`src/rtl/uart_tx_pkg.sv`:
```
// uart_tx_pkg: shared state encoding and helpers for the UART transmit path.
// PARITY exists in the encoding even when UART_TX_PARITY_EN is undefined.
package uart_tx_pkg;

  typedef enum logic [2:0] {
    IDLE   = 3'd0,
    START  = 3'd1,
    DATA   = 3'd2,
    PARITY = 3'd3,
    STOP   = 3'd4
  } tx_states_e;

  function automatic int baud_div(
    input int clk_freq,
    input int baud_rate
  );
    return clk_freq / baud_rate;
  endfunction

endpackage

```
`src/rtl/uart_baud_tick.sv`:
```
// uart_baud_tick: free-running bit-period counter, clearable by the owner.
// tick_o marks the last clock of a bit period.
module uart_baud_tick
  import uart_tx_pkg::*;
#(
  parameter int BAUD_DIV = 868
) (
  input  logic clk,
  input  logic rst_n,
  input  logic clr_i,
  output logic tick_o
);

  localparam int CW = (BAUD_DIV > 1) ? $clog2(BAUD_DIV) : 1;
  localparam logic [CW-1:0] LAST = CW'(BAUD_DIV - 1);

  logic [CW-1:0] cnt;

  always_ff @(posedge clk) begin
    if (!rst_n || clr_i) begin
      cnt <= '0;
    end else if (cnt == LAST) begin
      cnt <= '0;
    end else begin
      cnt <= cnt + 1'b1;
    end
  end

  assign tick_o = (cnt == LAST);

endmodule

```
`src/rtl/uart_tx.sv`:
```
// uart_tx: parallel-in UART frame serialiser with valid/ready acceptance.
// Optional parity bit compiled in by defining UART_TX_PARITY_EN.
module uart_tx
  import uart_tx_pkg::*;
#(
  parameter int CLK_FREQ   = 100_000_000,
  parameter int BAUD_RATE  = 115200,
  parameter int DATA_WIDTH = 8,
  parameter int STOP_BITS  = 1
`ifdef UART_TX_PARITY_EN
  ,
  parameter bit PARITY_ODD = 1'b0
`endif
) (
  input  logic                  clk,
  input  logic                  rst_n,
  input  logic [DATA_WIDTH-1:0] data_i,
  input  logic                  valid_i,
  output logic                  ready_o,
  output logic                  tx_o,
  output logic                  busy_o
);

  localparam int BAUD_DIV = baud_div(CLK_FREQ, BAUD_RATE);
  localparam int BW = $clog2(DATA_WIDTH);

  localparam logic [2:0] S_IDLE   = IDLE;
  localparam logic [2:0] S_START  = START;
  localparam logic [2:0] S_DATA   = DATA;
  localparam logic [2:0] S_PARITY = PARITY;
  localparam logic [2:0] S_STOP   = STOP;

  localparam logic [BW-1:0] LAST_DATA = BW'(DATA_WIDTH - 1);
  localparam logic [BW-1:0] LAST_STOP = BW'(STOP_BITS - 1);

  if (BAUD_DIV < 2) begin : g_div_chk
    $error("uart_tx: BAUD_DIV must be at least 2");
  end
  if (STOP_BITS < 1 || STOP_BITS > 2) begin : g_stop_chk
    $error("uart_tx: STOP_BITS must be 1 or 2");
  end

  logic [2:0]            state, state_d;
  logic [BW-1:0]         bit_cnt, bit_cnt_d;
  logic [DATA_WIDTH-1:0] shreg, shreg_d;
  logic                  tx_q, tx_d;
  logic                  tick;
  logic                  par_q;

  uart_baud_tick #(
    .BAUD_DIV (BAUD_DIV)
  ) u_tick (
    .clk    (clk),
    .rst_n  (rst_n),
    .clr_i  (state_d != state),
    .tick_o (tick)
  );

  always_comb begin
    state_d   = state;
    bit_cnt_d = bit_cnt;
    shreg_d   = shreg;
    unique case (state)
      S_IDLE: begin
        if (valid_i) begin
          state_d   = S_START;
          shreg_d   = data_i;
          bit_cnt_d = '0;
        end
      end
      S_START: begin
        if (tick) state_d = S_DATA;
      end
      S_DATA: begin
        if (tick) begin
          shreg_d = shreg >> 1;
          if (bit_cnt == LAST_DATA) begin
            bit_cnt_d = '0;
`ifdef UART_TX_PARITY_EN
            state_d   = S_PARITY;
`else
            state_d   = S_STOP;
`endif
          end else begin
            bit_cnt_d = bit_cnt + 1'b1;
          end
        end
      end
`ifdef UART_TX_PARITY_EN
      S_PARITY: begin
        if (tick) state_d = S_STOP;
      end
`endif
      S_STOP: begin
        if (tick) begin
          if (bit_cnt == LAST_STOP) begin
            state_d   = S_IDLE;
            bit_cnt_d = '0;
          end else begin
            bit_cnt_d = bit_cnt + 1'b1;
          end
        end
      end
      default: begin
        state_d   = S_IDLE;
        bit_cnt_d = '0;
        shreg_d   = '0;
      end
    endcase
  end

  // Line level is a function of the state being entered.
  always_comb begin
    tx_d = 1'b1;
    case (state_d)
      S_START:  tx_d = 1'b0;
      S_DATA:   tx_d = shreg_d[0];
      S_PARITY: tx_d = par_q;
      default:  tx_d = 1'b1;
    endcase
  end

  always_ff @(posedge clk) begin
    if (!rst_n) begin
      state   <= S_IDLE;
      bit_cnt <= '0;
      shreg   <= '0;
      tx_q    <= 1'b1;
    end else begin
      state   <= state_d;
      bit_cnt <= bit_cnt_d;
      shreg   <= shreg_d;
      tx_q    <= tx_d;
    end
  end

`ifdef UART_TX_PARITY_EN
  always_ff @(posedge clk) begin
    if (!rst_n) begin
      par_q <= 1'b0;
    end else if (state == S_IDLE && valid_i) begin
      par_q <= (^data_i) ^ PARITY_ODD;
    end
  end
`else
  assign par_q = 1'b1;
`endif

  assign ready_o = (state == S_IDLE);
  assign busy_o  = !ready_o;
  assign tx_o    = tx_q;

endmodule

```
`config.mk`:
```
export PLATFORM = ihp-sg13g2
export DESIGN_NAME = uart_tx
export DESIGN_NICKNAME = d
export VERILOG_FILES = /design/src/rtl/uart_tx_pkg.sv /design/src/rtl/uart_baud_tick.sv /design/src/rtl/uart_tx.sv
export SDC_FILE = /design/constraint.sdc
export NUM_CORES = 1
export LEC_CHECK = 0
export BUFFER_PORTS_ARGS = -buffer_cell sg13g2_buf_2
export CAP_MARGIN = 30
export CELL_PAD_IN_SITES_DETAIL_PLACEMENT = 1
export CELL_PAD_IN_SITES_GLOBAL_PLACEMENT = 1
export CORE_MARGIN = 20
export CORE_UTILIZATION = 46
export DETAILED_ROUTE_END_ITERATION = 10
export MAX_ROUTING_LAYER = Metal4
export PLACE_DENSITY = 0.77
export SYNTH_ARGS = -nofsm -noshare
export SYNTH_HDL_FRONTEND = slang
export SYNTH_SLANG_ARGS = --single-unit
```
`constraint.sdc`:
```
create_clock -name clk -period 1.8 [get_ports clk]
set_clock_uncertainty 0.1 [all_clocks]
set_input_delay 0.36 -clock clk [delete_from_list [all_inputs] [get_ports clk]]
set_output_delay 0.36 -clock clk [all_outputs]
set_load 0.05 [all_outputs]
```
# After elaboration in Yosys (flattened, before gate mapping)
# Cells that the tools add are included.
word_totals:
  reg_bits: 25
  in_bits: 11
  out_inout_bits: 3
  elab_cells: 47
classes:
  add_sub_neg: 2
  eq_ne: 11
  mux: 17
  n_bitwise: 2
  reduce_logical: 9
ops:
  columns: ["operator", "n"]
  rows:
  - ["$mux W3", 11]
  - ["$pmux W3 S4", 2]
  - ["$pmux W8 S3", 1]
  - ["$mux W8", 2]
  - ["$add A10 B1 Y10 const B", 1]
  - ["$eq A10 B10 Y1 const B", 1]
  - ["$eq A3 B1 Y1 const B", 2]
  - ["$eq A3 B2 Y1 const B", 2]
  - ["$eq A3 B3 Y1 const B", 2]
  - ["$logic_not A3 Y1", 2]
  - ["$ne A2 B2 Y1 const B", 3]
  - ["$reduce_and A4 Y1", 1]
  - ["$reduce_or A2 Y1", 2]
  - ["$add A3 B1 Y3 const B", 1]
  - ["$ne A3 B3 Y1", 1]
  - ["$reduce_and A3 Y1", 1]
  - ["$logic_not A1 Y1", 2]
  - ["$not A1 Y1", 2]
  - ["$pmux W1 S2", 1]
  - ["$logic_or A1 B1 Y1", 1]

# Depth between registers and ports, before layout
# Gate-level depths: netlist (run 1).
depth:
  depth_word: 7
  depth_mapped: 8
  mapped_depth_nobuf: 6

# Cells and area by module
# Synthesis (run 1) repeated with hierarchy kept, for this count alone.
unflattened:
  cells_unflattened: 171
  area_unflattened_um2: 2692.2
modules_own_cells:
  columns: ["mod", "n_inst", "cells_per_inst", "area_each_um2", "seq_area_each_um2"]
  rows:
  - ["uart_tx", 1, 115, 1717.9, 734.8]
  - ["uart_baud_tick", 1, 56, 974.3, 489.9]

# Worst setup path after synthesis (run 1)
# No wires, ideal clock.
synth_timing:
  path_type: "register -> output"
  from: "reg state[0]"
  to: "out busy_o"
  arrival_ns: 1.307
  t_required_ns: 1.340
  path_slack_ns: 0.033
  path_stages_with_launch: 4
  n_path_buf: 1
  cell_sequence: "dfrbpq_1 buf_1 nor3_1 inv_1"
synth_via:
  elab_chain_len: 2
synth_rtl:
  columns: ["element", "line", "rtl"]
  rows:
  - ["start, declared", "uart_tx.sv:43", "logic [2:0] state, state_d;"]
  - ["start signal, assigned", "uart_tx.sv:130", "state <= state_d;"]
  - ["$logic_not A3 Y1", "uart_tx.sv:149", "assign ready_o = (state == S_IDLE);"]
  - ["named net ready_o", "uart_tx.sv:19", "output logic ready_o,"]
  - ["$logic_not A1 Y1", "uart_tx.sv:150", "assign busy_o = !ready_o;"]
  - ["end, declared", "uart_tx.sv:21", "output logic busy_o"]
# The timed path passes the listed nets, and every way through them passes these cells.

# Final worst setup path (run 1)
layout_timing:
  from: "reg u_tick.cnt[5]"
  to: "reg bit_cnt[0]"
layout_via:
  elab_chain_len: 3
  word_cells_on_any_way: 4
  classes_between: "eq/ne: 3; reduce/logical: 1"
layout_rtl:
  columns: ["element", "line", "rtl"]
  rows:
  - ["start, declared", "uart_baud_tick.sv:17", "logic [CW-1:0] cnt;"]
  - ["start signal, assigned", "uart_baud_tick.sv:25", "cnt <= cnt + 1'b1;"]
  - ["$eq A10 B10 Y1 *", "uart_baud_tick.sv:29", "assign tick_o = (cnt == LAST);"]
  - ["$ne A2 B2 Y1 (no source line)", null, null]
  - ["$reduce_and A4 Y1 (no source line) *", null, null]
  - ["end signal, assigned", "uart_tx.sv:131", "bit_cnt <= bit_cnt_d;"]
  - ["end, declared", "uart_tx.sv:44", "logic [BW-1:0] bit_cnt, bit_cnt_d;"]
# Mark *: on every way between the ends. The rest lies on a longest branch, timed or not.
# A chain may end at the register's enable or synchronous reset.

==> results of run 1 <==
==> cells in the mapped netlist (all sizes together) <==
cell type,instances,area (µm²)
dfrbpq,25,1220
and3,1,12.7
nand2,11,79.8
or2,4,39.9
a21oi,11,99.8
and4,1,14.5
a21o,2,25.4
nand2b,6,54.4
a22oi,8,86.8
and2,7,63.5
nand3,2,18.1
xor2,4,58.1
xnor2,5,72.6
nor3,3,27.2
nand4,4,43.5
nor2,21,152
inv,5,27.2
o21ai,7,63.5
or3,1,12.7
tiehi,1,7.26
nor4,2,32.7
nor2b,1,9.07
a221oi,3,43.5
buf,7,59.9
==> area by class of cell <==
cell class | count | area [µm²]
Inverter | 5 | 27.2
Multi-Input combinational cell | 104 | 1010
Clock inverter | 3 | 16.3
Sequential cell | 25 | 1220
Clock buffer | 5 | 72.6
Fill cell | 338 | 2100
Tie cell | 25 | 181
Timing Repair Buffer | 20 | 169
==> how the worst max path moves through the flow <==
stage	startpoint	endpoint	slack, ps	depth (start not counted)
2_1_floorplan	state[0]	busy_o	30	3
3_3_place_gp	u_tick.cnt[5]	tx_o	340	7
3_5_place_dp	u_tick.cnt[5]	bit_cnt[0]	270	7
4_1_cts	u_tick.cnt[5]	bit_cnt[0]	250	7
5_1_grt	u_tick.cnt[5]	bit_cnt[2]	120	7
6_report	u_tick.cnt[5]	bit_cnt[0]	260	7
==> registers in the layout, summed over array words and instances (netlist names) <==
name and flops:
bit_cnt 3, shreg 8, state 3, tx_o 1, u_tick.cnt 10
==> worst max-delay path, delay by kind of cell (launching register included) <==
kind,cells,cell delay [ps]
flops,1,230
simple gates,4,680
buf+inv,1,160
compound gates,2,250
==> cell families after synthesis <==
group	synth area share (%)
other cells	0.312
xor+xnor	5.61
simple gates	24.1
buf+inv	3.74
flops	52.6
compound gates	13.7
==> power by group <==
part | switching [mW] | internal, mW
Sequential | 0.00692 | 0.769
Combinational | 0.0464 | 0.0239
Clock | 0.115 | 0.108
==> per-layer routing <==
layer / wire length [µm] / global-route usage (%) / share of wire, % / up-vias
Metal5: 0 / - / 0 / -
Metal4: 75 / 0 / 1.9 / 0
Metal3: 1660 / 6.86 / 42 / 14
Metal2: 2250 / 13.8 / 56 / 453
Metal1: - / - / - / 569
==> metrics by stage <==
| stage | area [µm²] | instances |
|---|---|---|
| 3_5_place_dp | 2610 | 179 |
| 3_3_place_gp | 2610 | 179 |
| 6_report | 2700 | 187 |
| 2_1_floorplan | 2500 | 166 |
| 5_1_grt | 2700 | 187 |
| 4_1_cts | 2700 | 187 |
==> impl_metrics.ini, run 1 <==
[outcome]
outcome = completed

[timing]
final_setup_violation_count = 0
timing.fmax_mhz = 648
post-route-min-period_ps = 1540
number_of_max_fanout_violations_in_the_final_report = 0
timing.final.crit_share_pct = 85.8
final_layout_setup_total_negative_slack_ps = 0
timing.max_slew.rel_slack_pct = 88.6
rsz0062_at_grt = false
finalMaxSlewViolations = 0
postLayoutSetupSlackWorst_ps = 256
hold_violations = 0
final.hold.worst_slack_ps = 201
worst_pin_slew_ps = 287

[hold_path]
hold_path_depth = 2
worstHoldStart = shreg[3]
whs_endpoint = shreg[3]
hold_class = reg -> reg

[cells_and_area]
layout_common_cells = dfrbpq_1, tiehi, nor2_1, buf_2
antenna-diode-count = 0
area_delta_synth_final_pct = 16.0
final_util_pct = 56.3
nNetsFinal = 197
final_layout_size_suffix_gt1_share_pct = 11.2

[logic_synthesis]
yosysWarningCount = 1
synth_sequential_area_ratio_pct = 52.6
synth-seq-cells = 25
postSynthAreaPerCell_um2 = 16.4
synthesis.instances = 142
post_synth_num_cell_types = 28
post_synth_instance_area_mm2 = 0.00233

[worst_setup_path]
reg2regPathDepth = 7
worst_r2r_start = u_tick.cnt[5]
worstPathRequired_ps = 1780
startpoint_type = flip-flop
worst_path_largest_cell_delay_ps = 300
worstSetupPathType = reg -> reg
setup.worst_path.end_class = flip-flop
crit_fanout = 7
crit_path_cell_trace = nand4_1 > nor4_2 > buf_1 > o21ai_1 > nor3_1 > a21o_1 > and2_1
worst-r2r-setup-slack_ps = 260
cp_data_arrival_time_ps = 1520
regToRegEndpoint = bit_cnt[0]
worst_path_max_delay_cell = nor4_2

[clocking]
clock-root-buffer = buf_4
ctsHtreeMaxLevel = 2
ctsResizeCount = 0
cts-root-to-sink-buffers = 2
cts_num_sinks = 25
postCtsSetupBuffers = 0
cts_tree = done
cts.clk_slew.worst_paths_ps = 50
cts-hold-fix-buffers = 0
worstSkewPairLatency_ps = 190
cts-buffers-inserted = 5

[die]
pin_count = 14
start_util_pct = 48.5
num_rows = 18
floorplan.die.height_um = 111
core_mm2 = 0.00480
die-area_mm2 = 0.0124
well_tap_count = 0
floorplan.die.width_um = 111

[global_routing]
groute.usage.overall_pct = 6.90
grt_start_max_net_pins = 9
grt_overflow_total = 0
number_of_global_route_vias_before_repair = 1113
grt_antenna_before_repair = 0
grt_first_pass_wirelength_um = 6840

[routing]
route.detailed.vias_per_inst = 5.54
drt-wirelength-per-cell_um = 21.3
drc = 0
routed_wl_um = 3990
detailedRoute.firstPassIterationCount = 4
route.antenna.remaining_nets = 0
drt_iter0_drc = 46
detailroute.via_count = 1036

[run]
cap_viol_max_count = 0

[placement]
globalplace.congestion = 0.612
port_buffers = 13
placement.setup.worst_slack_ps = 274
post-dp-hpwl_um = 3220

[power]
power_density_mw_per_mm2 = 396
post-layout-total-power_mw = 1.07
ir_drop_mv = 2.45
total_leakage_power_nw = 122
No activity file was read; power rests on OpenSTA's default activity.
==> inputs of run 2 (changes only) <==
--- a/config.mk
+++ b/config.mk
@@ -13,7 +13,7 @@
 export CORE_UTILIZATION = 46
 export DETAILED_ROUTE_END_ITERATION = 10
 export MAX_ROUTING_LAYER = Metal4
-export PLACE_DENSITY = 0.77
+export PLACE_DENSITY = 0.8
 export SYNTH_ARGS = -nofsm -noshare
 export SYNTH_HDL_FRONTEND = slang
 export SYNTH_SLANG_ARGS = --single-unit
==> impl_metrics.ini, run 2 (synthesis results as in run 1) <==
[die]
start_util_pct = 48.5
die-area_mm2 = 0.0124
well_tap_count = 0
floorplan.die.height_um = 111
pin_count = 14
num_rows = 18
floorplan.die.width_um = 111
core_mm2 = 0.00480

[cells_and_area]
largest_reg_flops = 10
final_layout_size_suffix_gt1_share_pct = 11.4
fillerInstances = 352
finalNonFillerCells = 185
layout_common_cells = dfrbpq_1, tiehi, nor2_1, buf_2
area_delta_synth_final_pct = 15.3
biggestRegsByFlops = u_tick.cnt (10), shreg (8)
nNetsFinal = 195
top_register = u_tick.cnt
antenna-diode-count = 0

[routing]
detailroute.wirelength.metal3_um = 1600
detailroute.via_count = 1039
drc = 0
route.detailed.vias_per_inst = 5.62
wl_metal4_um = 16
routed_wl_um = 4010
drt-wirelength-per-cell_um = 21.7
drt_iter0_drc = 40
detailedRoute.firstPassIterationCount = 4
wirelength_metal2_um = 2400
route.antenna.remaining_nets = 0

[hold_path]
hold_path_depth = 2
worstHoldStart = shreg[4]
hold_class = reg -> reg
whs_endpoint = shreg[4]

[worst_setup_path]
reg2regPathDepth = 6
worstPathRequired_ps = 1780
worst_r2r_start = u_tick.cnt[5]
crit_path_cell_trace = nand4_1 > nor4_2 > o21ai_1 > nor3_1 > a21o_1 > and2_1
cp_data_arrival_time_ps = 1450
startpoint_type = flip-flop
worst-r2r-setup-slack_ps = 330
setup.worst_path.end_class = flip-flop
worstSetupPathType = reg -> reg
crit_fanout = 6
worst_path_largest_cell_delay_ps = 310
regToRegEndpoint = bit_cnt[0]
worst_path_max_delay_cell = nor4_2

[timing]
rsz0062_at_grt = false
timing.final.crit_share_pct = 81.6
final_setup_violation_count = 0
final.hold.worst_slack_ps = 207
finalMaxSlewViolations = 0
postLayoutSetupSlackWorst_ps = 332
number_of_max_fanout_violations_in_the_final_report = 0
timing.max_slew.rel_slack_pct = 88.3
hold_violations = 0
final_layout_setup_total_negative_slack_ps = 0
worst_pin_slew_ps = 294
timing.fmax_mhz = 681
post-route-min-period_ps = 1470

[placement]
globalplace.congestion = 0.586
port_buffers = 13
post-dp-hpwl_um = 3120
dp.cells = 177
placement.setup.worst_slack_ps = 349

[global_routing]
grt_start_max_net_pins = 9
grt_antenna_before_repair = 0
number_of_global_route_vias_before_repair = 1162
groute.usage.overall_pct = 7.05
grt_first_pass_wirelength_um = 6830
grt_overflow_total = 0

[outcome]
outcome = completed

[clocking]
cts-root-to-sink-buffers = 2
cts_num_sinks = 25
postCtsSetupBuffers = 0
cts.clk_slew.worst_paths_ps = 50
clock-root-buffer = buf_4
cts-buffers-inserted = 5
ctsResizeCount = 0
worstSkewPairLatency_ps = 190
ctsHtreeMaxLevel = 2
cts-hold-fix-buffers = 0
cts_tree = done

[run]
cap_viol_max_count = 0

[power]
power_density_mw_per_mm2 = 400
ir_drop_mv = 2.49
total_leakage_power_nw = 118
## run 2: layer usage
| metal | share of wire (%) | up-vias | global-route usage, % |
|---|---|---|---|
| Metal1 | - | 567 | - |
| Metal2 | 60 | 463 | 14.0 |
| Metal3 | 40 | 9 | 7.10 |
| Metal4 | 0.40 | 0 | 0 |
| Metal5 | 0 | - | - |
## run 2: worst max-delay path by stage
| stage | start | end | slack (ps) | cells after the start |
|---|---|---|---|---|
| detailed placement | u_tick.cnt[5] | bit_cnt[0] | 350 | 6 |
| CTS | u_tick.cnt[5] | bit_cnt[2] | 330 | 6 |
| finish | u_tick.cnt[5] | bit_cnt[0] | 330 | 6 |
| global placement | u_tick.cnt[5] | tx_o | 410 | 6 |
| global route | u_tick.cnt[5] | bit_cnt[2] | 160 | 6 |
| floorplan | state[0] | busy_o | 30 | 3 |
## run 2: critical path: cells and delay by family, from the launching register on
family             cells  cell delay (ps)
and+or+nand+nor        4              690
AOI/OAI and AO/OA      2              330
DFF                    1              240
## run 2: cell type report
cell class | count | area, µm² | share of cell area [%]
clock buffers | 5 | 72.6 | 2.70
clock inverters | 3 | 16.3 | 0.608
inverters | 5 | 27.2 | 1.01
multi-input cells | 104 | 1010 | 37.6
flip-flops and latches | 25 | 1220 | 45.6
tie cells | 25 | 181 | 6.75
repair buffers | 18 | 154 | 5.74
## run 2: where the power goes
group	internal, mW	switching (mW)	total, mW
Combinational	0.0230	0.0465	0.0696
Sequential	0.769	0.00753	0.777
Clock	0.108	0.120	0.228
Total	0.900	0.174	1.07
## run 2: through the flow
stage | area (µm²) | util (%) | total power, mW
after global routing | 2690 | 56.0 | 1.12
final | 2690 | 56.0 | 1.07
after floorplan | 2500 | - | 0.833
after global placement | 2600 | 54.1 | 0.853
after detailed placement | 2600 | 54.1 | 0.855
after CTS | 2690 | 56.0 | 1.08
==> inputs of run 3 (changes only) <==
==> constraint.sdc (replaced) <==
create_clock -name clk -period 1.4 [get_ports clk]
set_clock_uncertainty 0.1 [all_clocks]
set_input_delay 0.28 -clock clk [delete_from_list [all_inputs] [get_ports clk]]
set_output_delay 0.28 -clock clk [all_outputs]
set_load 0.05 [all_outputs]
==> impl_metrics.ini, run 3 (synthesis results as in run 1) <==
[outcome]
outcome = completed

[die]
start_util_pct = 48.5
pin_count = 14
floorplan.die.width_um = 111
well_tap_count = 0
num_rows = 18
floorplan.die.height_um = 111
die-area_mm2 = 0.0124
core_mm2 = 0.00480

[power]
ir_drop_mv = 2.74
total_leakage_power_nw = 115
power_density_mw_per_mm2 = 502
post-layout-total-power_mw = 1.40

[placement]
port_buffers = 13
dp.cells = 184
placement.cell_area_mm2 = 0.00266
globalplace.congestion = 0.596
post-dp-hpwl_um = 3370

[clocking]
cts-hold-fix-buffers = 0
clock-root-buffer = buf_4
cts_tree = done
cts.clk_slew.worst_paths_ps = 60
cts-root-to-sink-buffers = 2
worstSkewPairLatency_ps = 200
ctsHtreeMaxLevel = 2
cts-buffers-inserted = 5
cts_num_sinks = 25

[worst_setup_path]
setup.worst_path.end_class = flip-flop
cp_data_arrival_time_ps = 1280
crit_path_cell_trace = nand4_1 > nor4_2 > buf_2 > buf_1 > and2_1 > buf_4 > a22oi_1 > a21oi_1
worst_r2r_start = u_tick.cnt[6]
worstSetupPathType = reg -> reg
startpoint_type = flip-flop
regToRegEndpoint = shreg[4]
crit_fanout = 6
worst_path_max_delay_cell = dfrbpq_2
reg2regPathDepth = 8
worstPathRequired_ps = 1360
worst_path_largest_cell_delay_ps = 210
worst-r2r-setup-slack_ps = 80

[cells_and_area]
area_delta_synth_final_pct = 19.7
final_layout_size_suffix_gt1_share_pct = 14.9
nNetsFinal = 205
most_common_cell_after_layout_fill_and_taps_aside = tiehi
final_cell_area_mm2 = 0.00279
biggestRegsByFlops = u_tick.cnt (10), shreg (8)
top_register = u_tick.cnt
layout_common_cells = tiehi, dfrbpq_1, nor2_1, buf_2, buf_1
antenna-diode-count = 0
largest_reg_flops = 10
fillerInstances = 349
final_util_pct = 58.1
finalNonFillerCells = 195

[hold_path]
hold_path_depth = 2
hold_class = in -> reg
worstHoldStart = rst_n
whs_endpoint = bit_cnt[0]

[global_routing]
number_of_global_route_vias_before_repair = 1179
grt_overflow_total = 0
grt_start_max_net_pins = 9
grt_antenna_before_repair = 0
groute.usage.overall_pct = 7.12
grt_first_pass_wirelength_um = 6960

[timing]
timing.final.crit_share_pct = 94.2
number_of_max_fanout_violations_in_the_final_report = 0
post-route-min-period_ps = 1320
worst_pin_slew_ps = 181
final_setup_violation_count = 0
final.hold.worst_slack_ps = 130
finalMaxSlewViolations = 0
hold_violations = 0
timing.max_slew.rel_slack_pct = 92.8
timing.fmax_mhz = 758

[routing]
route.detailed.vias_per_inst = 5.49
detailroute.via_count = 1071
drc = 0
drt_iter0_drc = 44
route.antenna.remaining_nets = 0
detailedRoute.firstPassIterationCount = 3
drt-wirelength-per-cell_um = 22.2
routed_wl_um = 4320

[run]
cap_viol_max_count = 0
## run 3: changes by cell type in the layout (fill, tap and decap cells not counted), sizes merged
cell and change:
buf +10
## run 3: metrics by stage
stage,setup TNS [ps],setup WS (ps)
6_report,0,80.6
5_1_grt,-4.66,-4.66
4_1_cts,0,19.2
3_5_place_dp,-4.41,-4.41
3_3_place_gp,0,108
2_1_floorplan,0,27.9
## run 3: layout make-up
| class | instances | area, µm² | area share, % |
|---|---|---|---|
| clock buffers | 5 | 72.6 | 2.60 |
| clock inverters | 3 | 16.3 | 0.586 |
| inverters | 5 | 27.2 | 0.976 |
| multi-input cells | 104 | 1020 | 36.7 |
| flip-flops and latches | 25 | 1230 | 44.1 |
| tie cells | 25 | 181 | 6.51 |
| repair buffers | 28 | 238 | 8.52 |
## run 3: power by group
group	internal, mW	switching, mW
clock network	0.139	0.166
logic	0.0330	0.0640
registers	0.988	0.00861
## run 3: per-layer routing
metal | wire length (µm) | global-route usage, %
Metal2 | 2630 | 13.9
Metal3 | 1640 | 7.39
Metal4 | 52 | 0
Metal5 | 0 | -
## run 3: critical path: cells and delay by family, from the launching register on
family	cells	cell delay, ps
buffers and inverters	3	320
DFF	1	210
AOI/OAI and AO/OA	2	170
and+or+nand+nor	3	380
## run 3: worst max-delay path by stage
stage | from | to | slack (ps) | depth (start not counted)
2_1_floorplan | state[2] | tx_o | 30 | 8
3_3_place_gp | u_tick.cnt[6] | tx_o | 110 | 6
6_report | u_tick.cnt[6] | shreg[4] | 80 | 8
5_1_grt | state[1] | shreg[0] | -5 | 6
3_5_place_dp | u_tick.cnt[6] | tx_o | -4 | 6
4_1_cts | u_tick.cnt[6] | tx_o | 20 | 6
## run 3: what timing repair did
item,4_1_cts,5_1_grt
pin swaps,1,7
setup endpoints to repair,2,12
gates resized for setup,0,5
setup buffers,0,3
